==> src/rtl/input_conditioner.sv <==
// input_conditioner: synchronizes, debounces and edge-detects six push buttons for game_logic.
// Define INPUT_AUTOREPEAT_EN to add press auto-repeat on the up/down buttons (bits 2 and 3).
module input_conditioner #(
  parameter int DEBOUNCE_CYCLES = 650000,
  parameter int ACTIVE_LOW_IN = 0,
  parameter int REPEAT_DELAY = 32500000,
  parameter int REPEAT_PERIOD = 9750000
) (
  input  logic       clock,
  input  logic       reset,
  input  logic [5:0] btn_raw,
  output logic [5:0] btn_level,
  output logic [5:0] btn_press,
  output logic [5:0] btn_release,
  output logic       any_press
);
  localparam int CW = DEBOUNCE_CYCLES > 1 ? $clog2(DEBOUNCE_CYCLES) : 1;
  localparam logic [CW-1:0] CMAX = CW'(DEBOUNCE_CYCLES - 1);
  if (DEBOUNCE_CYCLES < 1 || REPEAT_DELAY < 1 || REPEAT_PERIOD < 1) begin : g_bad_cfg
    $error("input_conditioner: DEBOUNCE_CYCLES, REPEAT_DELAY and REPEAT_PERIOD must be >= 1");
  end
  logic [5:0] sync1, sync2, flip, stable_n, rep, press_n;
  logic [5:0][CW-1:0] cnt;
  always_comb begin
    for (int i = 0; i < 6; i++)
      flip[i] = sync2[i] != btn_level[i] && cnt[i] == CMAX;
    stable_n = btn_level ^ flip;
    press_n = (flip & stable_n) | rep;
  end
  // btn_level is the debounced stable register itself, so level and pulses move on the same edge
  always_ff @(posedge clock or negedge reset) begin
    if (!reset) begin
      sync1 <= '0;
      sync2 <= '0;
      cnt <= '0;
      btn_level <= '0;
      btn_press <= '0;
      btn_release <= '0;
      any_press <= 1'b0;
    end else begin
      sync1 <= btn_raw ^ {6{ACTIVE_LOW_IN != 0}};
      sync2 <= sync1;
      for (int i = 0; i < 6; i++)
        cnt[i] <= (sync2[i] == btn_level[i] || flip[i]) ? '0 : cnt[i] + 1'b1;
      btn_level <= stable_n;
      btn_press <= press_n;
      btn_release <= flip & ~stable_n;
      any_press <= |press_n;
    end
  end
`ifdef INPUT_AUTOREPEAT_EN
  localparam int RMAX = REPEAT_DELAY > REPEAT_PERIOD ? REPEAT_DELAY : REPEAT_PERIOD;
  localparam int RW = $clog2(RMAX + 1);
  logic [1:0][RW-1:0] rc;
  logic [1:0] rph, hit, held;
  // repeats only fire while the level stays high across the edge, so they never collide with a release
  always_comb begin
    for (int j = 0; j < 2; j++) begin
      held[j] = btn_level[j+2] && stable_n[j+2];
      hit[j] = held[j] && rc[j] == (rph[j] ? RW'(REPEAT_PERIOD - 1) : RW'(REPEAT_DELAY - 1));
    end
    rep = {2'b00, hit, 2'b00};
  end
  always_ff @(posedge clock or negedge reset) begin
    if (!reset) begin
      rc <= '0;
      rph <= '0;
    end else begin
      for (int j = 0; j < 2; j++) begin
        rc[j] <= (!held[j] || hit[j]) ? '0 : rc[j] + 1'b1;
        rph[j] <= held[j] && (rph[j] || hit[j]);
      end
    end
  end
`else
  assign rep = '0;
`endif
endmodule

==> config.mk <==
export PLATFORM = ihp-sg13g2
export DESIGN_NAME = input_conditioner
export DESIGN_NICKNAME = d
export VERILOG_FILES = /design/src/rtl/input_conditioner.sv
export SDC_FILE = /design/constraint.sdc
export NUM_CORES = 1
export LEC_CHECK = 0
export BUFFER_PORTS_ARGS = -buffer_cell sg13g2_buf_2
export CORE_ASPECT_RATIO = 1.75
export CORE_MARGIN = 25
export CORE_UTILIZATION = 40
export CTS_CLUSTER_SIZE = 4
export DETAILED_ROUTE_END_ITERATION = 12
export HOLD_SLACK_MARGIN = 0.12
export PLACE_DENSITY = 0.62
export SLEW_MARGIN = 10
export SYNTH_ARGS = -nofsm -noshare
export SYNTH_HDL_FRONTEND = slang
export SYNTH_SLANG_ARGS = --single-unit
==> constraint.sdc <==
create_clock -name clock -period 2.09 [get_ports clock]
set_input_delay 0.1045 -clock clock [delete_from_list [all_inputs] [get_ports clock]]
set_output_delay 0.1045 -clock clock [all_outputs]
set_load 0.01 [all_outputs]
==> results of run 1 <==
[per-layer routing]
metal   vias to the layer above  wire (um)  GRT usage, %
Metal1                     2542          -             -
Metal2                     2181      12800          16.0
Metal3                       65       6640          6.30
Metal4                        0        356         0.101
Metal5                        -          0             0
[final cells by class]
type                    count  area share [%]
clock buffers              49            10.3
clock inverters             9           0.337
inverters                  18           0.674
multi-input cells         466            33.4
flip-flops and latches    151            50.9
repair buffers             71            4.34
[flip-flops by register name, indices dropped and copies added, names as in the netlist]
signal	cells
any_press	1
btn_level	6
btn_press	6
btn_release	6
cnt	120
sync1	6
sync2	6
[logic make-up (layout without fill, tap and decap cells)]
family / count (synthesis) / in the layout / share of synthesized area (%)
AND/OR/NAND/NOR: 341 / 341 / 23.7
flip-flops: 151 / 151 / 57.6
XOR/XNOR: 118 / 118 / 13.3
buffers and inverters: 52 / 147 / 4.50
multiplexers: 4 / 4 / 0.566
AO/OA/AOI/OAI: 3 / 3 / 0.212
[path summary, 6_finish.rpt]
path,cells past startpoint,slack [ns],startpoint,endpoint
min in group asynchronous,2,0.34,reset,cnt[117]$_DFF_PN0_
max reg2reg,6,0.55,cnt[80]$_DFF_PN0_,cnt[92]$_DFF_PN0_
max,6,0.55,cnt[80]$_DFF_PN0_,cnt[92]$_DFF_PN0_
min,0,0.19,sync1[0]$_DFF_PN0_,sync2[0]$_DFF_PN0_
max in group asynchronous,5,1.06,reset,cnt[2]$_DFF_PN0_
min reg2reg,0,0.19,sync1[0]$_DFF_PN0_,sync2[0]$_DFF_PN0_
[power breakdown]
group	internal (mW)	switching (mW)
Sequential	3.95	0.0260
Combinational	0.0390	0.0742
Clock	2.28	0.975
Total	6.27	1.08
[cell usage in the layout, fill, tap and decap left out]
master,synthesis,routed
or4_1,3,3
nand2b_1,8,8
nor3_1,14,14
buf_2,7,29
buf_1,11,35
inv_1,18,27
and2_1,13,13
nor2b_1,4,4
dlygate4sd3_1,0,7
nand3_1,34,34
a21oi_1,1,1
nand4_1,44,44
and4_1,9,9
dfrbpq_1,151,151
nor2_2,2,2
o21ai_1,2,2
and3_1,3,3
or2_1,4,4
xnor2_1,42,42
nand2_1,55,55
nor3_2,3,3
mux2_1,4,4
and4_2,1,1
or3_1,3,3
xor2_1,76,76
buf_16,1,16
nor2_1,123,123
buf_8,8,33
nor4_2,4,4
nor4_1,14,14
[repair_timing]
item                                    4_1_cts  5_1_grt
endpoints found under the setup margin        0        0
endpoints found under the hold margin         9        0
hold buffers                                  7        0
==> key figures, run 1 <==
Outcome
  • Status: finished with violations
  • Failing checks: fanout limit

STA
  • Max-fanout violation count: 1
  • Worst-Margin Slew: around 0.45 ns
  • Clk_skew: 0.00791 ns
  • Slew HR: 82.2%
  • Post-layout min period: around 1.5 ns
  • Final hold violations: 0
  • Final setup fails: 0
  • Final worst slack: 0.545 ns
  • Max Fclk: 647 MHz
  • Worst Hold Margin: about 0.19 ns
  • Final Max Tran Viols: 0
  • RSZ-0062 raised after global routing: no
  • Setup_tns: 0 ns
  • Tcrit/Tclk final: 73.9%

Final layout
  • Finished Core Util: between 40% and 50%
  • Area of the multi-input gates: 4860 um2
  • Fin cells: 764
  • Fillers: between 1500 and 2000
  • Final Cell Area: 14500 um2
  • Sequential Area: 7400 um2
  • Share of cells above drive strength 1: 11.5%
  • Nets: 765
  • Area Growth Syn to Fin: 13.3%
  • ANT cells: 0

Placed design
  • DP HPWL: 14700 um
  • IO Port Bufs: 26
  • Inst Count DP: 699
  • Final GP Congestion: 0.471
  • Place WS: 0.557 ns
  • Placed Area: 12900 um2

Routing
  • Drt first pass iters: 4
  • DR vias: 4788
  • Vias per inst: 6.27
  • Final ANT Viol Nets: 0
  • Post-Route WL: 19800 um
  • Detailed Route Iter0 Violations: between 200 and 300
  • Post-DR wirelength/cell: approximately 26 um
  • DR DRC count: 0

CTS
  • Max clock buf depth: 3
  • Clk slew on worst S/H paths: 0.02 ns
  • CTS H-tree lvls: 5
  • Clock Latency Late Sink: 0.37 ns
  • CTS tree: built
  • CTS resizes: 0
  • Sink Count: 151
  • Setup Buffers After CTS: 0
  • Num CTS Buffers: 49
  • Root Driver: buf_8

Power and ir drop
  • Largest vdd supply drop: around 9.5 mV
  • Total chip power: 7.34 mW
  • PwrDens: between 500 and 600 nW/um2
  • Pleak: 1150 nW

Setup path
  • Crit path buf inv count: 1
  • WP data arrival: 1.79 ns
  • CP startpoint kind: flip-flop
  • WS Path Type: flip-flop to flip-flop
  • CP cell instances: nand3_1 -> nor4_1 -> buf_1 -> nand4_1 -> xor2_1 -> nor2_1
  • Critical Path End Type: flip-flop
  • CP Max Fanout: 7
  • CP top delay family: simple AND/OR/NAND/NOR gates
  • Max stage delay on crit path: 0.43 ns
  • CP Data Required Time: 2.33 ns
  • Worst path slowest cell: nor4_1

Yosys
  • #FFs+latches synth: between 150 and 200
  • Yosys top cell area share: 57.6%
  • Synth Cell Area: 12800 um2
  • Syn_nets: 677
  • Syn Inst Count: 669
  • Synth area leader: dfrbpq_1
  • Seq/Total Area, Yosys: 57.6%
  • Most frequent cells after synthesis: dfrbpq_1 (151), nor2_1 (123), xor2_1 (76)
  • Yosys warnings: 1
  • Most frequent cell after synthesis: dfrbpq_1
  • Post-Syn Area per Cell: 19.2 um2
  • Synth area leaders: dfrbpq_1 (58%), xor2_1 (8.6%), nor2_1 (7.0%)
  • Synth Flop Type: dfrbpq_1
  • Post-synth cell types: 30

Global route
  • First-pass GRT wire length: 32500 um
  • Total congestion overflow: 0
  • Total GRT Usage: 5.33%
  • Largest net degree at the start of global routing: 17
  • Initial antenna violation count: 0
  • Vias in the first global route: 4957

Floorplanning
  • Die Width: 185 um
  • IO Pins: 27
  • Row count: 62
  • Tap Cells: 0
  • Die area: ~53000 um2
  • Vert. Die Dim: 287 um
  • Core footprint: 31600 um2
  • Starting Density: 40.6%

Flow run
  • Max Cap Viol: 0

Min path
  • Worst Hold Class: flip-flop to flip-flop
Note: power is estimated with default switching activity, not from simulation.
==> run 2, diff against run 1 <==
Clock period 2.09 ns to 1.5 ns, I/O delays scaled along.
==> run 2 against run 1 <==
Against the previous run: the run still ends with fanout limit unresolved; cell count grew 2.5%; utilization is 0.46 points higher; global-route usage shrank 0.20 points; maximum frequency is 13% higher; register-to-register slack lost 0.41 ns; sequential power up 39%; clock power up 41%; flip-flop and latch count is the same; first-iteration DRC count shrank 9.3%; non-clock buffer count is 19 higher; count of clock-buffer cells in the layout stayed put; largest cell class unchanged.
==> key figures, run 2 (synthesized netlist as in run 1, its figures left out) <==
Outcome
  • Status: finished with violations
  • Failing checks: fanout limit

CTS
  • Clk slew on worst S/H paths: 0.03 ns
  • Max clock buf depth: 3
  • Num CTS Buffers: 49
  • Clock Latency Late Sink: 0.36 ns
  • Sink Count: between 150 and 200
  • Root Driver: buf_8
  • CTS tree: built
  • CTS H-tree lvls: 5

Routing
  • Detailed Route Iter0 Violations: 245
  • DR WL Metal4: a little under 400 um
  • DR WL Metal3: 6700 um
  • Final ANT Viol Nets: 0
  • DR DRC count: 0
  • Vias per inst: between 6 and 7
  • DR vias: slightly below 5000
  • Metal2 WL: approximately 12000 um
  • Drt first pass iters: 4
  • Post-Route WL: 19500 um
  • Post-DR wirelength/cell: 24.9 um

STA
  • Worst-Margin Slew: 0.342 ns
  • Setup_tns: 0 ns
  • Max Fclk: 734 MHz
  • Post-layout min period: 1.36 ns
  • Max-fanout violation count: 1
  • Worst Hold Margin: 0.140 ns
  • Clk_skew: 0.00711 ns
  • Final hold violations: 0
  • RSZ-0062 raised after global routing: no
  • Slew HR: 86.4%
  • Tcrit/Tclk final: about nine tenths
  • Final Max Tran Viols: 0
  • Final setup fails: 0

Flow run
  • Max Cap Viol: 0

Final layout
  • Share of cells above drive strength 1: 11.9%
  • Fillers: 1798
  • Area Growth Syn to Fin: 14.4%
  • ANT cells: 0
  • Most frequent cells in the layout: dfrbpq_1 (151), nor2_1 (123), xor2_1 (76)
  • Nets: roughly 800
  • Top reg by flops: cnt
  • Number of flip-flops in the largest register: 120
  • Most common library cell in the layout ignoring fill and taps: dfrbpq_1
  • Fin cells: 783

Setup path
  • CP Max Fanout: 7
  • R2R cell count: 5
  • Critical Path End Type: flip-flop
  • CP Data Required Time: 1.74 ns
  • Setup crit start: cnt[4]$_DFF_PN0_
  • CP cell instances: nand4_1 -> nor4_2 -> nand4_1 -> xnor2_1 -> nor2b_1
  • Crit path top cell by count: nand4_1
  • Critical Path Stages: 5
  • Max stage delay on crit path: ~0.32 ns
  • WS Path Type: flip-flop to flip-flop
  • CP top delay family: simple AND/OR/NAND/NOR gates
  • Worst path slowest cell: nor4_2
  • CP startpoint kind: flip-flop
  • Reg2Reg Setup Slack: about 0.14 ns
  • CP endpoint: cnt[19]$_DFF_PN0_
  • R2r endpoint: cnt[19]$_DFF_PN0_
  • Crit path buf inv count: 0
  • Worst R2R Start: cnt[4]$_DFF_PN0_
  • WP data arrival: 1.60 ns

Power and ir drop
  • Largest vdd supply drop: 19.7 mV
  • Pleak: 1140 nW
  • PwrDens: around 700 nW/um2

Global route
  • Largest net degree at the start of global routing: 17
  • Initial antenna violation count: 0
  • Total GRT Usage: 5.13%
  • Total congestion overflow: 0
  • Vias in the first global route: a little under 5000
  • First-pass GRT wire length: ~32000 um

Floorplanning
  • Die Width: 185 um
  • Die area: 53200 um2
  • Tap Cells: 0
  • Vert. Die Dim: 287 um
  • Row count: 62
  • Starting Density: 40.6%
  • IO Pins: 27
  • Core footprint: roughly 32000 um2

Placed design
  • Final GP Congestion: 0.473
  • IO Port Bufs: 26
  • DP HPWL: 14500 um
  • Inst Count DP: 718

Min path
  • Worst Hold Class: input pin to async pin
[run 2: cell count changes in the layout (fill, tap and decap cells not counted), sizes merged]
cell / before / now
dlygate4sd3: 7 / 6
buf: 113 / 133
[run 2: worst min path at each step]
stage                              end  slack, ns  cells after the start
floorplan           sync1[0]$_DFF_PN0_       0.11                      0
global placement    sync1[3]$_DFF_PN0_       0.17                      1
detailed placement  sync1[3]$_DFF_PN0_       0.17                      1
CTS                  cnt[68]$_DFF_PN0_       0.14                      2
global route        sync1[3]$_DFF_PN0_       0.13                      2
finish               cnt[68]$_DFF_PN0_       0.14                      2
[run 2: metrics by stage]
step                      power (mW)  utilization, %  area, um2  setup slack (ns)
after floorplan                 5.67               -      12800             0.257
after global placement          5.72            41.2      13000             0.152
after detailed placement        5.73            41.2      13000             0.104
after CTS                       10.3            46.4      14700            0.0919
after global routing            10.5            46.5      14700           0.00925
final                           10.3            46.5      14700             0.138
[run 2: cell type report]
type,instances,area [um2],share of cell area [%]
multi-input cells,466,4870,33.2
repair buffers,90,766,5.21
clock inverters,9,49.0,0.334
flip-flops and latches,151,7400,50.4
clock buffers,49,1500,10.2
inverters,18,98.0,0.667
[run 2: what timing repair did]
action | CTS | global route
resized for setup | 0 | 4
endpoints found under the hold margin | 6 | 0
hold buffers | 6 | 0
setup buffers | 0 | 1
endpoints found under the setup margin | 0 | 30
[run 2: per-layer routing]
metal / vias up / track usage [%] / share of wire [%]
Metal5: - / 0 / 0.041
Metal4: 5 / 0 / 2.0
Metal3: 66 / 6.22 / 34
Metal2: 2183 / 15.3 / 64
Metal1: 2567 / - / -
[run 2: power breakdown]
group	internal (mW)	switching (mW)	total [mW]
Sequential	5.50	0.0355	5.54
Clock	3.18	1.39	4.57
Combinational	0.0560	0.104	0.160
Total	8.73	1.53	10.3
==> run 3, diff against run 2 <==
Settings changed: ABC_AREA set to 1, PLACE_DENSITY 0.62 to 0.63.
==> run 3 against run 2 <==
Against the previous run: the flow finishes with violations (fanout limit, setup timing); area after synthesis shrank 7.1%; flip-flop and latch count is the same; synthesized cell count grew 3.9%; critical path depth grew 4; sequential share of layout area shrank 0.63 points; clock power is essentially flat; worst hold slack gained 0.032 ns; routed wire length grew 0.45%; clock skew grew 0.00099 ns.
==> key figures, run 3 <==
Outcome
  • Status: finished with violations
  • Failing checks: fanout limit, setup timing

Yosys
  • Post-Syn Area per Cell: 17.2 um2
  • Synth Flop Type: dfrbpq_1
  • Most frequent cell after synthesis: dfrbpq_1
  • Syn Inst Count: ~700
  • Synth area leader: dfrbpq_1
  • Seq/Total Area, Yosys: 62.0%
  • Most frequent cells after synthesis: dfrbpq_1 (151), nor2_1 (141), nor3_1 (103)
  • Post-synth cell types: 25
  • Synth Cell Area: 11900 um2
  • Yosys top cell area share: 62.0%
  • Yosys warnings: 1
  • Syn_nets: 703
  • #FFs+latches synth: roughly 150
  • Synth area leaders: dfrbpq_1 (62%), nor2_1 (8.6%), nor3_1 (7.8%)

Final layout
  • Nets: around 900
  • Share of cells above drive strength 1: 19.9%
  • Number of flip-flops in the largest register: 120
  • Most common library cell in the layout ignoring fill and taps: dfrbpq_1
  • Final Cell Area: 14900 um2
  • Area Growth Syn to Fin: 25.1%
  • Top reg by flops: cnt
  • ANT cells: 0
  • Most frequent cells in the layout: dfrbpq_1 (138), nor2_1 (134), inv_1 (105)

Global route
  • Largest net degree at the start of global routing: 17
  • Vias in the first global route: 5093
  • Initial antenna violation count: 0
  • Total GRT Usage: under 10%
  • Total congestion overflow: 0
  • First-pass GRT wire length: 31300 um

Floorplanning
  • IO Pins: 27
  • Die area: 50300 um2
  • Row count: 60
  • Tap Cells: 0
  • Starting Density: 40.6%
  • Die Width: approximately 180 um
  • Vert. Die Dim: 278 um
  • Core footprint: around 29000 um2

Setup path
  • WP data arrival: 1.75 ns
  • Reg2Reg Setup Slack: -0.01 ns
  • Crit path top cell by count: nor3_2
  • Max stage delay on crit path: 0.22 ns
  • R2R cell count: 9
  • CP Data Required Time: between 1.5 and 2 ns
  • R2r endpoint: cnt[99]$_DFF_PN0_
  • Worst R2R Start: cnt[80]$_DFF_PN0_
  • CP Max Fanout: 5
  • Worst path slowest cell: nand4_1
  • Critical Path End Type: flip-flop
  • CP startpoint kind: flip-flop
  • CP cell instances: nand3_1 -> nor3_2 -> nand4_1 -> nor3_2 -> nand4_1 -> nor3_2 -> nand3_1 -> nand2b_2 -> nor2b_2
  • WS Path Type: flip-flop to flip-flop

STA
  • Post-layout min period: around 1.5 ns
  • Clk_skew: 0.00810 ns
  • Worst-Margin Slew: roughly 0.25 ns
  • Final hold violations: 0
  • Final worst slack: -0.0112 ns
  • Slew HR: 90.2%
  • RSZ-0062 raised after global routing: yes
  • Final setup fails: 1
  • Final Max Tran Viols: 0
  • Max-fanout violation count: 1
  • Max Fclk: 662 MHz
  • Setup_tns: -0.0112 ns
  • Tcrit/Tclk final: 101%

Min path
  • Worst-case hold path end point: sync1[2]$_DFF_PN0_
  • Worst Hold Class: input pin to flip-flop
  • Hold_sp: btn_raw[2]
  • Hold Crit Depth: 2

CTS
  • Clock Latency Late Sink: approximately 0.37 ns
  • Root Driver: buf_8
  • CTS H-tree lvls: 5
  • Max clock buf depth: 3
  • CTS tree: built
  • Sink Count: roughly 150
  • Num CTS Buffers: around 50
  • Clk slew on worst S/H paths: 0.03 ns

Routing
  • DR vias: 5194
  • Detailed Route Iter0 Violations: approximately 200
  • DR DRC count: 0
  • Post-Route WL: 19600 um
  • Final ANT Viol Nets: 0
  • Drt first pass iters: 4
  • Vias per inst: 5.78
  • Post-DR wirelength/cell: 21.8 um

Placed design
  • DP HPWL: 14100 um
  • IO Port Bufs: 26
  • Placed Area: 12800 um2
  • Final GP Congestion: 0.465

Power and ir drop
  • PwrDens: 687 nW/um2
  • Largest vdd supply drop: 12.8 mV
  • Pleak: 1000 nW

Flow run
  • Max Cap Viol: 0
run 3: changes by cell type after synthesis, moves of 8 or more:
cell     before  now
xnor2_1      42    6
xor2_1       76    6
inv_1        18  101
buf_8         8    0
nor3_1       14  103
nor2b_1       4   20
and4_1        9    0
nand4_1      44   21
nand3_1      34   19
nor3_2        3   15
nor2_1      123  141
run 3: metal layers:
| metal | wire (um) | vias to the layer above | global-route usage, % |
|---|---|---|---|
| Metal5 | 0 | - | 0 |
| Metal4 | 381 | 0 | 0 |
| Metal3 | 6960 | 84 | 6.92 |
| Metal2 | 12200 | 2320 | 14.9 |
| Metal1 | - | 2790 | - |
run 3: worst max-delay path: cells and delay by family (launching register included):
kind	cells	cell delay, ns
and+or+nand+nor	9	1.19
DFF	1	0.19
run 3: timing repair:
item | 4_1_cts | 5_1_grt
pin swaps | 1 | 23
hold buffers | 7 | 0
resized for setup | 1 | 64
endpoints found under the setup margin | 4 | 42
cloned | 0 | 0
hold endpoints to repair | 12 | 0
setup buffers | 2 | 29
run 3: worst max path at each step:
stage | from | endpoint | slack, ns | cells after the start
floorplan | cnt[80]$_DFF_PN0_ | cnt[99]$_DFF_PN0_ | -0.007 | 9
global placement | cnt[80]$_DFF_PN0_ | cnt[99]$_DFF_PN0_ | 0.06 | 9
detailed placement | cnt[100]$_DFF_PN0_ | cnt[116]$_DFF_PN0_ | -0.008 | 13
CTS | cnt[80]$_DFF_PN0_ | cnt[99]$_DFF_PN0_ | 0.01 | 9
global route | cnt[80]$_DFF_PN0_ | cnt[99]$_DFF_PN0_ | -0.13 | 9
finish | cnt[80]$_DFF_PN0_ | cnt[99]$_DFF_PN0_ | -0.01 | 9
run 3: cells by family (layout without fill, tap and decap cells):
group                     count (synthesis)  in the layout  synth area share [%]
xor gates and xnor gates                 12             12                  1.46
and+or+nand+nor                         412            412                  30.6
DFF                                     151            151                  62.0
buffers and inverters                   110            313                  5.16
AOI/OAI and AO/OA                        10             10                 0.761
run 3: power by group:
part | switching, mW | internal (mW) | total [mW]
clock | 1.38 | 3.18 | 4.55
sequential | 0.0185 | 5.50 | 5.52
combinational | 0.112 | 0.0587 | 0.171
run 3: metrics by stage:
| stage | total power [mW] | hold WS (ns) | instances | setup WS [ns] | util [%] |
|---|---|---|---|---|---|
| floorplan | 5.61 | 0.107 | 695 | -0.00651 | - |
| global placement | 5.70 | 0.167 | 802 | 0.0564 | 43.5 |
| detailed placement | 5.71 | 0.167 | 802 | -0.00834 | 43.5 |
| CTS | 10.3 | 0.158 | 869 | 0.0105 | 49.2 |
| global route | 10.5 | 0.152 | 898 | -0.134 | 50.8 |
| finish | 10.2 | 0.172 | 898 | -0.0112 | 50.8 |
run 3: area by class of cell:
class                   count  area [um2]
flip-flops and latches    151        7420
fillers                  1616       14500
multi-input cells         434        4110
inverters                 101         559
clock buffers              49        1500
clock inverters             9        49.0
repair buffers            154        1280
